`src/rtl/score_bcd_encoder_pkg.sv`:
```
// Shared definitions for the score-to-BCD encoder: widths, default limit and FSM encoding.
package score_bcd_encoder_pkg;

    localparam int unsigned SCORE_W           = 27;
    localparam int unsigned DIGITS            = 8;
    localparam int unsigned BCD_W             = 4 * DIGITS;
    localparam int unsigned SCORE_MAX_DEFAULT = 99_999_999;
    localparam int unsigned LAST_ITER         = SCORE_W - 1;

    typedef enum logic [1:0] {
        IDLE    = 2'd0,
        CONV    = 2'd1,
        PUBLISH = 2'd2
    } state_t;

endpackage

```
`src/rtl/score_bcd_encoder_dabble.sv`:
```
// One double-dabble iteration: add 3 to every BCD nibble >= 5, then shift in the next score bit.
module bcd_dabble_step
    import score_bcd_encoder_pkg::*;
(
    input  logic [BCD_W-1:0] i_acc,
    input  logic             i_bit,
    output logic [BCD_W-1:0] o_acc
);

    logic [BCD_W-1:0] w_adj;

    always_comb begin
        w_adj = i_acc;
        for (int unsigned d = 0; d < DIGITS; d++) begin
            if (i_acc[4*d +: 4] >= 4'd5) begin
                w_adj[4*d +: 4] = i_acc[4*d +: 4] + 4'd3;
            end
        end
        o_acc = {w_adj[BCD_W-2:0], i_bit};
    end

endmodule

```
`src/rtl/score_bcd_encoder.sv`:
```
// Converts a binary score to eight packed BCD digits and strobes a seven-segment driver,
// with a one-deep newest-wins request buffer and an idle-only periodic refresh strobe.
module score_bcd_encoder
    import score_bcd_encoder_pkg::*;
#(
    parameter int unsigned REFRESH_CYCLES = 1_000_000,
    parameter int unsigned SCORE_MAX      = SCORE_MAX_DEFAULT
) (
    input  logic               clk,
    input  logic               rstn,
    input  logic [SCORE_W-1:0] score,
    input  logic               score_valid,
    output logic               busy,
    output logic [BCD_W-1:0]   data,
    output logic               seg_start,
    output logic               ovf
);

    localparam int unsigned        CNT_W    = (REFRESH_CYCLES > 1) ? $clog2(REFRESH_CYCLES) : 1;
    localparam logic [CNT_W-1:0]   CNT_LAST = CNT_W'(REFRESH_CYCLES - 1);
    localparam logic [SCORE_W-1:0] MAX_V    = SCORE_W'(SCORE_MAX);
    localparam logic [4:0]         ITER_END = 5'(LAST_ITER);

    state_t             r_state;
    logic [4:0]         r_iter;
    logic [SCORE_W-1:0] r_shift;
    logic [BCD_W-1:0]   r_acc;
    logic               r_pend_v;
    logic [SCORE_W-1:0] r_pend_score;
    logic [CNT_W-1:0]   r_refresh;

    logic [BCD_W-1:0]   w_next_acc;
    logic [SCORE_W-1:0] w_src;
    logic [SCORE_W-1:0] w_sat;
    logic               w_over;
    logic               w_wrap;

    bcd_dabble_step u_step (
        .i_acc (r_acc),
        .i_bit (r_shift[SCORE_W-1]),
        .o_acc (w_next_acc)
    );

    // A request arriving during PUBLISH is newer than the buffered one, so it wins.
    assign w_src  = (r_state == PUBLISH && !score_valid) ? r_pend_score : score;
    assign w_over = (w_src > MAX_V);
    assign w_sat  = w_over ? MAX_V : w_src;
    assign w_wrap = (r_refresh == CNT_LAST);

    always_ff @(posedge clk) begin
        if (!rstn) begin
            r_state      <= IDLE;
            r_iter       <= '0;
            r_shift      <= '0;
            r_acc        <= '0;
            r_pend_v     <= 1'b0;
            r_pend_score <= '0;
            r_refresh    <= '0;
            busy         <= 1'b0;
            data         <= '0;
            seg_start    <= 1'b0;
            ovf          <= 1'b0;
        end else begin
            r_refresh <= w_wrap ? '0 : r_refresh + 1'b1;
            seg_start <= 1'b0;

            case (r_state)
                IDLE: begin
                    busy <= 1'b0;
                    if (w_wrap) begin
                        seg_start <= 1'b1;
                    end
                    if (score_valid) begin
                        r_shift <= w_sat;
                        r_acc   <= '0;
                        r_iter  <= '0;
                        r_state <= CONV;
                        busy    <= 1'b1;
                        if (w_over) begin
                            ovf <= 1'b1;
                        end
                    end
                end

                CONV: begin
                    r_acc   <= w_next_acc;
                    r_shift <= {r_shift[SCORE_W-2:0], 1'b0};
                    r_iter  <= r_iter + 5'd1;
                    if (score_valid) begin
                        r_pend_v     <= 1'b1;
                        r_pend_score <= score;
                    end
                    // Final iteration result goes straight to the output so data and the strobe line up.
                    if (r_iter == ITER_END) begin
                        data      <= w_next_acc;
                        seg_start <= 1'b1;
                        r_state   <= PUBLISH;
                    end
                end

                PUBLISH: begin
                    if (score_valid || r_pend_v) begin
                        r_pend_v <= 1'b0;
                        r_shift  <= w_sat;
                        r_acc    <= '0;
                        r_iter   <= '0;
                        r_state  <= CONV;
                        if (w_over) begin
                            ovf <= 1'b1;
                        end
                    end else begin
                        r_state <= IDLE;
                        busy    <= 1'b0;
                    end
                end

                default: begin
                    r_state <= IDLE;
                    busy    <= 1'b0;
                end
            endcase
        end
    end

endmodule

```
`config.mk`:
```
export PLATFORM = asap7
export DESIGN_NAME = score_bcd_encoder
export DESIGN_NICKNAME = d
export VERILOG_FILES = /design/src/rtl/score_bcd_encoder_pkg.sv /design/src/rtl/score_bcd_encoder_dabble.sv /design/src/rtl/score_bcd_encoder.sv
export SDC_FILE = /design/constraint.sdc
export NUM_CORES = 1
export LEC_CHECK = 0
export ABC_AREA = 1
export CORE_MARGIN = 2
export CORE_UTILIZATION = 55
export CORNER = TC
export CTS_BUF_LIST = BUFx8_ASAP7_75t_R
export DETAILED_ROUTE_END_ITERATION = 10
export DONT_BUFFER_PORTS = 1
export GPL_TIMING_DRIVEN = 0
export MAX_ROUTING_LAYER = M5
export PLACE_DENSITY = 0.71
export SLEW_MARGIN = 20
export SYNTH_ARGS = -nofsm -noshare
export SYNTH_HDL_FRONTEND = slang
export SYNTH_SLANG_ARGS = --single-unit
```
`constraint.sdc`:
```
# times in ps, capacitances in fF
create_clock -name clk -period 1175 [get_ports clk]
set_input_delay 293.75 -clock clk [delete_from_list [all_inputs] [get_ports clk]]
set_output_delay 293.75 -clock clk [all_outputs]
set_load 0.5 [all_outputs]
```
==> results.cfg, run 1 <==
[clock_network]
tritoncts = done
cts.htree.levels = 4
cts_made_buffers = 17
clk_latency_ps = 67
clk_pin_slew_worst_paths_ps = 18
cts.sinks = 149
cts_setup_buffers = 0
ctsHoldBuffers = 0
root_buffer = BUFx8
cts_max_path_buffers = 2
cts.repair.resized = 0

[setup_path]
r2r_slack_ps = 731
end_kind = flip-flop
crit_start = score_valid
crit_end = r_shift[22]
required_ps = 1223
crit_path_max_fanout = 10
rr_startpoint = r_state[0]
cp.arrival_ps = 636
r2r-end = r_shift[22]
crit_path_start_kind = primary input
rr_worst_depth = 14
critPathKind = in2reg

[layout]
nFillCells = 1170
multi_input_area_um2 = 60.0
drive_gt1_share_pct = 26.9
seqCellArea_um2 = 43.4
fin_area_um2 = 123
antenna_cells = 0
final_nets = 964
area_growth_pct = 6.75

[sta]
holdWs_ps = 58.2
clock_skew_ps = 8.37
clock.fmax_mhz = 1700
max-slew-margin-rel_pct = 73.9
tns_ps = 0
final-setup-viol-count = 0
final_max_slew_viol_count = 0
hold_violations = 0
rsz0062_at_grt = no
period_needed_ps = 588
tightestPinTransition_ps = 83.4
min_period_over_period_pct = 50.0

[global_route]
grt_pass1_wl_mm = 3.43
grt_usage_pct = 9.93
grt_overflow = 0
grt_max_degree = 17
grt_pass1_vias = 6941

[power]
combPwrFrac_pct = 10.8
switching_share_pct = 28.3
vdd_ir_drop_max_mv = 0.811
switchingPower_uw = 89.4
p_seq_share_pct = 50.7
total_power_uw = 316
clockPowerShare_pct = 38.5
intPower_uw = 226
p_leak_uw = 0.110
power_density_mw_per_mm2 = 2560

[place]
place_congestion = 0.602
portBuffers = 0
dpl.hpwl_mm = 1.63
place_area_um2 = 118

[detailed_routing]
drcViolationCount = 0
drt_iter0_markers = 191
dr.pass1.iters = 4
wl_per_cell_um = 2.03
vias_per_cell = 7.11
ant_nets = 0
routed_wl_mm = 2.14
via_count = 7485

[logic_synthesis]
avgSynthCellArea_um2 = 0.126
synth_top_area_cell = DFFHQNx1
synth_most_common_cell = INVx1
ys_seq_area_share_pct = 37.7
async_reset_ff_share_pct = 0
syn-cell-area_um2 = 115
synth_cell_type_count = 35
synth_ff_type = DFFHQNx1
synth_common_cells = 162 x INVx1, 149 x DFFHQNx1, 70 x NOR2x1
synth_top_cells_by_area = DFFHQNx1 38%, INVx1 6.1%, NOR2x1 5.3%
syn-num-nets = 945
ys_seq_elements = 149
ys_warn_count = 1
netlist.area_leader.share_pct = 37.7
syn_inst = 915

[worst_hold_path]
hp-class = reg2reg

[die]
start_util_pct = 55.9
die_area_um2 = 342
die_w_um = 18.5
io_pins = 65
die_h_um = 18.5
row_count = 53
coreArea_um2 = 206

[run_status]
status = complete, no violations

[run]
maxCapViolCount = 0
area by class of cell:
type | instances | share of cell area (%)
clock buffers | 17 | 2.41
multi-input cells | 550 | 48.7
clock inverters | 15 | 1.40
flip-flops and latches | 149 | 35.3
inverters | 167 | 6.06
well taps | 106 | 2.51
plain buffers | 49 | 3.63
critical path: stages:
cell and delay, ps:
BUFx12f 17, INVx2 30, NAND2x2 42, BUFx12f 32
NAND2x2 13, NAND2x2 14, NOR2x1 19, AND2x4 24
NAND2x2 15, NOR3x2 27, AOI21x1 35, INVx4 23
BUFx12f 26, AOI21x1 13
metal layers:
metal | track usage (%) | wire length, um | vias up
M4 | 2.52 | 181 | 56
M6 | - | 0 | 0
M2 | 17.3 | 887 | 4038
M7 | - | 0 | -
M1 | - | - | 3065
M5 | 2.07 | 65 | 0
M3 | 15.2 | 1010 | 326
sequential cells by signal, summed over array words and instances (netlist names):
| register | count |
|---|---|
| busy | 1 |
| r_shift | 27 |
| data | 32 |
| r_state | 2 |
| ovf | 1 |
| r_iter | 5 |
| r_refresh | 20 |
| seg_start | 1 |
| r_acc | 32 |
| r_pend_score | 27 |
| r_pend_v | 1 |
cell families (layout without fill, tap and decap cells):
logic type / count (synthesis) / after routing / synth area share [%]
AOI/OAI and AO/OA: 267 / 267 / 26.1
and+or+nand+nor: 266 / 266 / 23.6
buffers and inverters: 216 / 248 / 10.3
DFF: 149 / 149 / 37.7
xor gates and xnor gates: 17 / 17 / 2.36
layout by cell type, fill, tap and decap left out, types with 9 or more instances in the layout:
cell / count
AND2x2: 25
AND3x1: 22
AO21x1: 45
AO221x1: 17
AO32x1: 32
AOI21x1: 38
BUFx2: 43
BUFx8: 17
DFFHQNx1: 149
INVx1: 162
NAND2x1: 66
NAND2x2: 30
NAND3x1: 13
NOR2x1: 70
OA211x2: 29
OA21x2: 49
OA22x2: 9
OAI21x1: 39
OR3x1: 21
XOR2x2: 17
stage by stage:
| stage | setup WS [ps] | utilization [%] | instances |
|---|---|---|---|
| after floorplan | 562 | - | 915 |
| after global placement | 522 | 57.4 | 1021 |
| after detailed placement | 522 | 57.4 | 1021 |
| after CTS | 592 | 59.7 | 1053 |
| after global routing | 576 | 59.7 | 1053 |
| final | 587 | 59.7 | 1053 |
how the worst min path moves through the flow:
stage | start | to | depth (start not counted)
3_3_place_gp | ovf | ovf | 1
3_5_place_dp | ovf | ovf | 1
6_report | ovf | ovf | 1
5_1_grt | ovf | ovf | 1
2_1_floorplan | ovf | ovf | 1
4_1_cts | ovf | ovf | 1
power groups by stage:
stage / Combinational [uW] / Sequential [uW] / Clock [uW]
global route: 35.9 / 160 / 127
global placement: 34.0 / 165 / 0
floorplan: 30.0 / 165 / 0
CTS: 34.2 / 160 / 123
finish: 34.2 / 160 / 122
detailed placement: 34.1 / 165 / 0
Note: power is estimated with default switching activity, not from simulation.
==> run 2: changes to the inputs <==
- PLACE_DENSITY: 0.71 -> 0.74
- clock period: 1175 -> 520 ps (I/O delays scaled with it)
==> run 2 against run 1 <==
Clock power increased by 130%. Count of clock-buffer cells in the layout unchanged. Register-to-register slack got worse by 650 ps. Cell count unchanged. Setup slack got worse by 510 ps. Critical path depth unchanged. Via count decreased by 0.47%.
==> results.cfg, run 2 (synthesis gave the netlist of run 1 again) <==
[run_status]
status = complete, no violations

[detailed_routing]
drt_iter0_markers = 187
ant_nets = 0
routed-wl-m4_um = 195
wl_m2_um = 848
vias_per_cell = 7.08
wl_per_cell_um = 1.99
drcViolationCount = 0
routed_wl_mm = 2.10
via_count = 7450
route.m3.wl_um = 989
dr.pass1.iters = 4

[die]
die_area_um2 = 342
coreArea_um2 = 206
io_pins = 65
start_util_pct = 55.9
row_count = 53
die_w_um = 18.5
die_h_um = 18.5

[sta]
hold_violations = 0
tns_ps = 0
final_max_slew_viol_count = 0
period_needed_ps = 440
min_period_over_period_pct = 84.5
fin_ws_ps = 80.4
clock.fmax_mhz = 2270
max-slew-margin-rel_pct = 74.3
rsz0062_at_grt = no
clock_skew_ps = 6.53
tightestPinTransition_ps = 82.3
holdWs_ps = 60.5
final-setup-viol-count = 0

[setup_path]
r2r_slack_ps = 80
cp.depth = 14
critPathKind = reg2reg
crit_path_frequent_cell = NAND2x2
cpLargestDelayFamily = simple AND/OR/NAND/NOR gates
max_stage_delay_ps = 76
crit_start = r_state[0]
cp.arrival_ps = 490
crit_end = r_shift[22]
required_ps = 570
rr_worst_depth = 14
cp_num_buf_inv = 4
crit_path_max_fanout = 10
end_kind = flip-flop
r2r-end = r_shift[22]
cp_slowest_cell = DFFHQNx1
crit_path_start_kind = flip-flop
rr_startpoint = r_state[0]
path_cells = INVx3, NOR2x2, NAND2x2, BUFx12f, NAND2x2, NAND2x1, NOR2x1, AND2x4, NAND2x2, NOR3x2, AOI21x1, INVx4, BUFx12f, AOI21x1

[layout]
area_growth_pct = 7.92
top_regs = data (32), r_acc (32)
drive_gt1_share_pct = 26.9
final_core_util_pct = 60.4
final_cell_mix = 162 x INVx1, 149 x DFFHQNx1, 70 x NOR2x1
final_nets = 964
antenna_cells = 0
final_common_cell = INVx1

[place]
dpl.hpwl_mm = 1.62
place_congestion = 0.626
dp_slack_ps = 30.1
portBuffers = 0

[clock_network]
ctsHoldBuffers = 0
clk_pin_slew_worst_paths_ps = 18
cts.htree.levels = 4
cts.repair.resized = 0
clk_latency_ps = 66
root_buffer = BUFx8
cts_made_buffers = 17
cts_max_path_buffers = 2
cts_setup_buffers = 0
tritoncts = done
cts.sinks = 149

[power]
power_density_mw_per_mm2 = 5790
total_power_uw = 721
p_leak_uw = 0.111
vdd_ir_drop_max_mv = 1.95

[worst_hold_path]
hp-class = reg2reg
holdCritStartpoint = ovf

[global_route]
grt_overflow = 0
grt_pass1_vias = 7053
grt_pass1_wl_mm = 3.39
grt_max_degree = 17
grt_usage_pct = 9.84

[run]
maxCapViolCount = 0
[run 2: worst register-to-register path, delay by kind of cell, from the launching register on]
family,cells,stage delay (ps)
AOI/OAI and AO/OA,2,49
DFF,1,76
buffers and inverters,4,105
and+or+nand+nor,8,196
[run 2: per-stage QoR]
step | cell area (um^2) | instances
floorplan | 115 | 915
global placement | 118 | 1021
detailed placement | 118 | 1021
CTS | 125 | 1053
global route | 125 | 1053
finish | 125 | 1053
[run 2: routing by layer]
layer	track usage [%]	part of all wire, %	vias up
M5	2.26	3.1	0
M6	-	0	0
M3	14.9	47	355
M2	17.1	40	3977
M7	-	0	-
M1	-	-	3064
M4	2.56	9.3	54
[run 2: area by class of cell]
cell class | instances | area (um^2)
flip-flops and latches | 149 | 43.4
plain buffers | 49 | 4.48
multi-input cells | 550 | 60.0
inverters | 167 | 7.46
well taps | 106 | 3.09
fillers | 1142 | 81.8
clock buffers | 17 | 2.97
clock inverters | 15 | 3.08
[run 2: how the worst min path moves through the flow]
| stage | end | depth (start not counted) | slack, ps |
|---|---|---|---|
| after floorplan | ovf | 1 | 52 |
| after global placement | ovf | 1 | 61 |
| after detailed placement | ovf | 1 | 60 |
| after CTS | ovf | 1 | 62 |
| after global routing | ovf | 1 | 63 |
| final | ovf | 1 | 61 |
[run 2: report_power, final]
group          switching [uW]  internal (uW)
clock                     153            130
combinational            48.0           28.8
sequential               6.68            354
